$ cat config.mk
export PLATFORM = ihp-sg13g2
export DESIGN_NAME = pic16tmr0
export DESIGN_NICKNAME = d
export VERILOG_FILES = /design/src/rtl/pic16_pkg.sv /design/src/rtl/pic16tmr0_presc.sv /design/src/rtl/pic16tmr0.sv
export SDC_FILE = /design/constraint.sdc
export NUM_CORES = 1
export LEC_CHECK = 0
export BUFFER_PORTS_ARGS = -buffer_cell sg13g2_buf_2
export CAP_MARGIN = 20
export CORE_MARGIN = 24
export CORE_UTILIZATION = 40
export DETAILED_ROUTE_END_ITERATION = 6
export SYNTH_ARGS = -nofsm -noshare
export SYNTH_HDL_FRONTEND = slang
export SYNTH_SLANG_ARGS = --single-unit
$ cat constraint.sdc
create_clock -name CLK -period 1.5 [get_ports CLK]
set_input_delay 0.15 -clock CLK [delete_from_list [all_inputs] [get_ports CLK]]
set_output_delay 0.15 -clock CLK [all_outputs]
set_load 0.02 [all_outputs]
$ cat src/rtl/pic16_pkg.sv
// Shared PIC16 core definitions: OPTION register layout, reset values and SFR addresses.
package pic16_pkg;

  localparam int OPT_NRBPU  = 7;
  localparam int OPT_INTEDG = 6;
  localparam int OPT_T0CS   = 5;
  localparam int OPT_T0SE   = 4;
  localparam int OPT_PSA    = 3;
  localparam int OPT_PS_MSB = 2;

  localparam logic [7:0] OPTION_RST = 8'hFF;
  localparam logic [7:0] TMR0_RST   = 8'h00;

  // Bit 8 (bank select) is a don't-care for both registers; compare with sfr_hit().
  localparam logic [8:0] SFR_TMR0   = 9'b0_0000_0001;
  localparam logic [8:0] SFR_OPTION = 9'b0_1000_0001;

  typedef struct packed {
    logic       nrbpu;
    logic       intedg;
    logic       t0cs;
    logic       t0se;
    logic       psa;
    logic [2:0] ps;
  } option_t;

  typedef enum logic {
    SRC_INTERNAL = 1'b0,
    SRC_EXTERNAL = 1'b1
  } tmr0_src_e;

  function automatic logic sfr_hit(input logic [8:0] addr, input logic [8:0] sfr);
    return addr[7:0] == sfr[7:0];
  endfunction

  // Low PS+1 bits set: the prescaler completes a period when those bits are all ones.
  function automatic logic [7:0] presc_mask(input logic [2:0] ps);
    return 8'hFF >> (3'd7 - ps);
  endfunction

endpackage

$ cat src/rtl/pic16tmr0_presc.sv
// TMR0 prescaler: 8-bit tick counter, 1:2..1:256 ratio decode, PSA bypass and clear.
module pic16tmr0_presc
  import pic16_pkg::*;
(
  input  logic       clk,
  input  logic       rst,
  input  logic       clr,
  input  logic       tick,
  input  logic       psa,
  input  logic [2:0] ps,
  output logic       inc
);

  logic [7:0] cnt_reg;

  always_ff @(posedge clk) begin
    if (rst || clr) begin
      cnt_reg <= '0;
    end else if (tick && !psa) begin
      cnt_reg <= cnt_reg + 8'd1;
    end
  end

  // The tick that completes the count produces the increment in the same cycle.
  assign inc = tick && (psa || ((cnt_reg | ~presc_mask(ps)) == 8'hFF));

endmodule

$ cat src/rtl/pic16tmr0.sv
// PIC16 Timer0: 8-bit counter with prescaler, OPTION register and overflow flag.
// Define TMR0_EXTCLK_EN to enable counting on synchronised T0CKI edges.
module pic16tmr0
  import pic16_pkg::*;
#(
  parameter int SYNC_STAGES = 2
)
(
  input  logic       CLK,
  input  logic       RST,
  input  logic       T0CKI,
  input  logic       SLEEP,
  input  logic [7:0] WDATA,
  input  logic       TMR0_W,
  input  logic       OPT_W,
  input  logic       T0IF_C,
  output logic [7:0] TMR0,
  output logic [7:0] OPTION,
  output logic       T0IF
);

  option_t    option_reg;
  logic [7:0] tmr0_reg;
  logic       t0if_reg;
  logic [1:0] inhib_reg;
  logic       ext_edge;
  tmr0_src_e  src_sel;
  logic       src_tick;
  logic       tick;
  logic       inc;

`ifdef TMR0_EXTCLK_EN
  logic [SYNC_STAGES-1:0] sync_reg;
  logic                   last_reg;

  always_ff @(posedge CLK) begin
    if (RST) begin
      sync_reg <= '0;
      last_reg <= 1'b0;
    end else begin
      sync_reg <= {sync_reg[SYNC_STAGES-2:0], T0CKI};
      last_reg <= sync_reg[SYNC_STAGES-1];
    end
  end

  // Edge flop tracks the pin during SLEEP too, so no stale edge survives a wake-up.
  assign ext_edge = option_reg.t0se ? (last_reg & ~sync_reg[SYNC_STAGES-1])
                                    : (~last_reg & sync_reg[SYNC_STAGES-1]);
  assign src_sel  = option_reg.t0cs ? SRC_EXTERNAL : SRC_INTERNAL;
`else
  localparam int unused_sync_stages = SYNC_STAGES;
  logic unused_t0cki;
  assign unused_t0cki = T0CKI;
  assign ext_edge     = 1'b0;
  assign src_sel      = SRC_INTERNAL;
`endif

  assign src_tick = (src_sel == SRC_EXTERNAL) ? ext_edge : 1'b1;
  assign tick     = src_tick && !SLEEP && (inhib_reg == 2'd0);

  pic16tmr0_presc u_presc (
    .clk  (CLK),
    .rst  (RST),
    .clr  (TMR0_W || OPT_W),
    .tick (tick),
    .psa  (option_reg.psa),
    .ps   (option_reg.ps),
    .inc  (inc)
  );

  // After a TMR0 write the next two edges never increment.
  always_ff @(posedge CLK) begin
    if (RST) begin
      inhib_reg <= 2'd0;
    end else if (TMR0_W) begin
      inhib_reg <= 2'd2;
    end else if (inhib_reg != 2'd0) begin
      inhib_reg <= inhib_reg - 2'd1;
    end
  end

  always_ff @(posedge CLK) begin
    if (RST) begin
      tmr0_reg   <= TMR0_RST;
      option_reg <= option_t'(OPTION_RST);
      t0if_reg   <= 1'b0;
    end else begin
      if (OPT_W) begin
        option_reg <= option_t'(WDATA);
      end
      if (TMR0_W) begin
        tmr0_reg <= WDATA;
      end else if (inc) begin
        tmr0_reg <= tmr0_reg + 8'd1;
      end
      if (inc && !TMR0_W && (tmr0_reg == 8'hFF)) begin
        t0if_reg <= 1'b1;
      end else if (T0IF_C) begin
        t0if_reg <= 1'b0;
      end
    end
  end

  assign TMR0   = tmr0_reg;
  assign OPTION = option_reg;
  assign T0IF   = t0if_reg;

endmodule

Yosys cells after proc, flatten, opt, wreduce, memory -nomap -nowiden
Index checks and enable logic that the tools add are counted.

Bits in registers: 27. Latch bits: 0. Bits in writable memories: 0. Memory bits (read-only): 0. Output and inout port bits: 17. Memories kept: 0.

$add $sub $neg: 4. Multiply operators: 0. Divide/modulo/power cells: 0. Magnitude comparators: 0. Equality and inequality tests: 2. Shift-type cells: 1. Muxes and demuxes: 6. Bitwise gates (word level): 2. Reductions and logical operators: 17.

Operators by type and width (number): 8-bit by 1-bit adder with 8-bit output, second input constant (2); 8-bit == test, second input constant (2); 8-bit 2-to-1 mux (2); 8-bit inverter (1); 8-bit bitwise OR (1); 2-bit nonzero test (4); 8-bit by 3-bit >> shifter with 8-bit output, first input constant (1); 1-bit logical AND (5); 2-bit 2-to-1 mux (2); 1-bit logical NOT (3); 1-bit logical OR (3); 3-bit subtractor, first input constant (1); 2-bit logical NOT (1); 1-bit 2-to-1 mux (2); 2-bit OR reduction (1); 2-bit by 1-bit subtractor with 2-bit output, second input constant (1).

Depth between registers and ports, before layout
Depth after elaboration: 10. Gate-level depth with buffers: 6. Depth with buffers taken out: 6.

Modules after synthesis
From an unflattened synthesis, not the netlist that was laid out.

Cell total of the unflattened synthesis: 153. Area total of the unflattened synthesis: 2491.1 µm².

Modules (own cells, without submodules): pic16tmr0 (instances 1, cells an instance 99, area an instance 1663.8 µm², seq. area each 930.8 µm²); pic16tmr0_presc (instances 1, cells an instance 54, area an instance 827.4 µm², seq. area each 391.9 µm²).

Least setup slack after synthesis
Ideal clock, no wire load.

Path type: register -> register. Start point: reg option_reg, in the netlist OPTION[1]. End point: reg t0if_reg (netlist: T0IF). Setup time: 124 ps. Arrival: 992 ps. Data required time: 1376 ps. Slack: 384 ps. Cell stages (with the launch flop): 7. Path buffers: 0. Cell sequence: dfrbpq_1 -> nor2b_1 -> o21ai_1 -> a21oi_1 -> nor4_2 -> nand4_1 -> a21oi_1.

Word-level cells in the longest chain between the ends: 10. Elaborated cells on any way between the ends: 11. Classes of those cells: add/sub: 1; eq/ne: 1; shift: 1; mux: 1; bitwise: 2; reduce/logical: 5.

Ends and longest elaborated chain: from (decl) (RTL line pic16tmr0.sv:22) `option_t option_reg;`; from (signal assigned) (RTL line pic16tmr0.sv:85) `option_reg <= option_t'(OPTION_RST);`; from (signal assigned) (RTL line pic16tmr0.sv:89) `option_reg <= option_t'(WDATA);`; 3-bit subtractor (*) (RTL line pic16_pkg.sv:38) `return 8'hFF >> (3'd7 - ps);`; 8-bit by 3-bit >> shifter with 8-bit output (*) (RTL line pic16_pkg.sv:38); 8-bit inverter (*) (RTL line pic16tmr0_presc.sv:25) `assign inc = tick && (psa || ((cnt_reg | ~presc_mask(ps)) == 8'hFF));`; 8-bit bitwise OR (*) (RTL line pic16tmr0_presc.sv:25); 8-bit == test (*) (RTL line pic16tmr0_presc.sv:25); 1-bit logical OR (*) (RTL line pic16tmr0_presc.sv:25); 1-bit logical AND (*) (RTL line pic16tmr0_presc.sv:25); 1-bit logical AND (*) (2 in series) (RTL line pic16tmr0.sv:96) `if (inc && !TMR0_W && (tmr0_reg == 8'hFF)) begin`; 1-bit 2-to-1 mux / 2-bit nonzero test (equally long branches); to (signal assigned) (RTL line pic16tmr0.sv:86) `t0if_reg <= 1'b0;`; to (signal assigned) (RTL line pic16tmr0.sv:97) `t0if_reg <= 1'b1;`; to (signal assigned) (RTL line pic16tmr0.sv:99) `t0if_reg <= 1'b0;`; to (decl) (RTL line pic16tmr0.sv:24) `logic t0if_reg;`.

Mark *: on every way between the ends. The rest lies on a longest branch, timed or not. A chain may end at the register's enable or synchronous reset.

Final worst setup path
Start point: reg u_presc.cnt_reg[1]. End point: reg t0if_reg (netlist: T0IF).

Word-level cells in the longest chain between the ends: 7. Elaborated cells on any way between the ends: 8. Classes of those cells: eq/ne: 1; mux: 1; bitwise: 1; reduce/logical: 5.

Ends and longest elaborated chain: from (decl) (RTL line pic16tmr0_presc.sv:14) `logic [7:0] cnt_reg;`; from (signal assigned) (RTL line pic16tmr0_presc.sv:20) `cnt_reg <= cnt_reg + 8'd1;`; 8-bit bitwise OR (*) (RTL line pic16tmr0_presc.sv:25); 8-bit == test (*) (RTL line pic16tmr0_presc.sv:25); 1-bit logical OR (*) (RTL line pic16tmr0_presc.sv:25); 1-bit logical AND (*) (RTL line pic16tmr0_presc.sv:25); 1-bit logical AND (*) (2 in series) (RTL line pic16tmr0.sv:96); 1-bit 2-to-1 mux / 2-bit nonzero test (equally long branches).

Marks and branches as above.

==> metrics.md <==
| Metric | Value |
|---|---|
| CTS resizes | `0` |
| CTS tree | `built` |
| Total chip power | `1.41 mW` |
| Slew at the pin with the worst max-slew slack | `307 ps` |
| DR WL/cell | `21.9 um` |
| Top cells by count, synth | `27 x dfrbpq_1, 14 x nand2_1, 13 x a21oi_1, 11 x nand2b_1, 11 x xnor2_1` |
| Non-filler cells, final | `210` |
| Skew-Pair Late Insertion Delay | `200 ps` |
| Required @ worst endpoint | `1570 ps` |
| Power per cell area | `467 mW/mm^2` |
| Placed Cells incl. Taps | `204` |
| Unrepaired setup endpoints after global routing | `no` |
| Critical path capture point type | `flop` |
| Hold path depth | `2` |
| Clock Skews | `5.64 ps` |
| Fillers | `354` |
| Yosys reg bits | `27` |
| Max cap viols | `0` |
| Ant diodes | `0` |
| Post-DP HPWL | `3790 um` |
| Starting Density | `41.8%` |
| Top cells by area, synth | `dfrbpq_1 53%, xnor2_1 6.5%, a21oi_1 4.8%, nand2_1 4.1%, nand2b_1 4.0%` |
| Synth top area share | `53.5%` |
| Flop-to-flop setup slack | `230 ps` |
| Dominant cell by count in the synthesized netlist | `dfrbpq_1` |
| Vias in the first global route | `1203` |
| Worst Hold Class | `in2reg` |
| Sink Count | `27` |
| Int Power | `1.16 mW` |
| Total CTS buffers | `5` |
| Final Critical Period | `1270 ps` |
| Clock power frac | `19.5%` |
| Final nets | `226` |
| Synthesis-to-layout area growth | `22.1%` |
| Drt first pass iters | `4` |
| Vias/cell | `5.31` |
| Setup TNS | `0 ps` |
| NetSw | `246 uW` |
| Final ANT Viol Nets | `0` |
| GRT overflow | `0` |
| Tapcells | `0` |
| Finished Core Util | `51.0%` |
| Tcrit/Tclk final | `84.4%` |
| Tot GR Track Use | `4.15%` |
| Mapped Avg Cell Area | `16.8 sq um` |
| Row cnt | `20` |
| Cells after synthesis | `147` |
| Pleak | `190 nW` |
| Clock-pin slew on the worst setup and hold paths | `50 ps` |
| First-pass GRT wire length | `7440 um` |
| Initial antenna violation count | `0` |
| Clk root buf | `buf_4` |
| Die Y | `127 um` |
| Main synth FF type | `dfrbpq_1` |
| Yosys warns | `1` |
| Worst VDD drop | `0.00374 V` |
| Pins Over Slew Limit | `0` |
| Synth area leader | `dfrbpq_1` |
| Share of cells above drive strength 1 | `18.6%` |
| Sequential area share after synthesis | `53.5%` |
| I/O Pins | `32` |
| R2r worst-path depth | `6` |
| Comb pwr share | `9.0%` |
| Sw frac | `17.4%` |
| Netlist cell types | `21` |
| Largest fanout on the critical path | `8` |
| Max-fanout violation count | `0` |
| Core region area | `0.00591 sq mm` |
| Starting DRC count in detailed routing | `52` |
| Hold Buf Count CTS | `0` |
| Post-CTS setup buffer count | `0` |
| Hold Fails Final Rpt | `0` |
| Critical path type | `reg2reg` |
| H-tree depth | `2` |
| # setup viols final | `0` |
| Die W | `127 um` |
| Post-Route WL | `4600 um` |
| Longest Clk Path Bufs | `2` |
| Worst setup SP type | `flop` |
| Worst slew margin | `87.8%` |
| F_max | `0.790 GHz` |
| Via Count | `1116` |
| Mapped Area | `0.00247 sq mm` |
| Flop pwr share | `71.5%` |
| Largest net degree at the start of global routing | `9` |
| Post-route DRC | `0` |
| PortBufs | `30` |
| Status | `completed` |
| Total die area | `0.0160 sq mm` |
| Final GP Congestion | `0.507` |
| Worst EP arrival | `1340 ps` |
[area by class of cell]
| class | instances | area [sq um] | area share [%] |
|---|---|---|---|
| multi-input combinational | 107 | 1070 | 35.4 |
| sequential | 27 | 1320 | 43.8 |
| tie | 27 | 196 | 6.49 |
| timing repair buffer | 36 | 316 | 10.5 |
| inverter | 7 | 38.1 | 1.26 |
| clock buffer | 5 | 72.6 | 2.40 |
| clock inverter | 1 | 5.44 | 0.180 |
[critical path, stage by stage (launching register included)]
cell	delay, ps
dfrbpq_1	250
nand4_1	170
a21oi_1	110
a21oi_2	150
nor4_2	200
nand4_1	170
a21oi_1	90
[cell families after synthesis]
| group | count (synthesis) | synth area share, % |
|---|---|---|
| simple gates | 67 | 24.8 |
| flops | 27 | 53.5 |
| compound gates | 24 | 9.02 |
| xor+xnor | 16 | 9.39 |
| buf+inv | 12 | 3.01 |
| other cells | 1 | 0.293 |
[layout by cell type (no fill, tap or decap), types with 3 or more instances in the layout]
cell	synthesis	routed
a21oi_1	13	13
buf_1	5	6
buf_2	0	30
buf_4	0	5
dfrbpq_1	27	27
inv_1	7	8
nand2_1	14	14
nand2b_1	11	11
nand3_1	10	10
nand4_1	6	6
nor2_1	10	10
nor2b_1	3	3
nor3_1	4	4
nor4_1	5	5
o21ai_1	10	10
tiehi	1	27
xnor2_1	11	11
xor2_1	5	5
[metrics by stage]
step | setup slack (ps) | hold WS [ps] | instance area [sq um]
detailed placement | 246 | 288 | 2940
CTS | 218 | 105 | 3020
finish | 234 | 105 | 3020
global route | 37.3 | 106 | 3020
floorplan | 384 | 203 | 2660
global placement | 269 | 276 | 2940
[final timing paths]
kind,to,from
hold reg to reg,inhib_reg[0],inhib_reg[0]
setup / recovery,T0IF,u_presc.cnt_reg[1]
setup reg to reg,T0IF,u_presc.cnt_reg[1]
hold / removal,T0IF,RST
[power by group through the flow]
stage               combinational, mW  clock, mW  sequential, mW
finish                          0.127      0.275            1.01
global route                    0.143      0.311            1.01
CTS                             0.128      0.283            1.01
detailed placement              0.127          0            1.02
global placement                0.126          0            1.02
floorplan                      0.0596          0            1.03
[routing by layer]
layer   vias up  global-route usage, %  wire length [um]  share of wire (%)
Metal4        0                 0.0881                46                1.0
Metal2      481                   9.75              2350                 51
Metal1      623                      -                 -                  -
Metal5        -                      0                 0                  0
Metal3       12                   7.08              2200                 48
(Power assumes the default switching activity.)
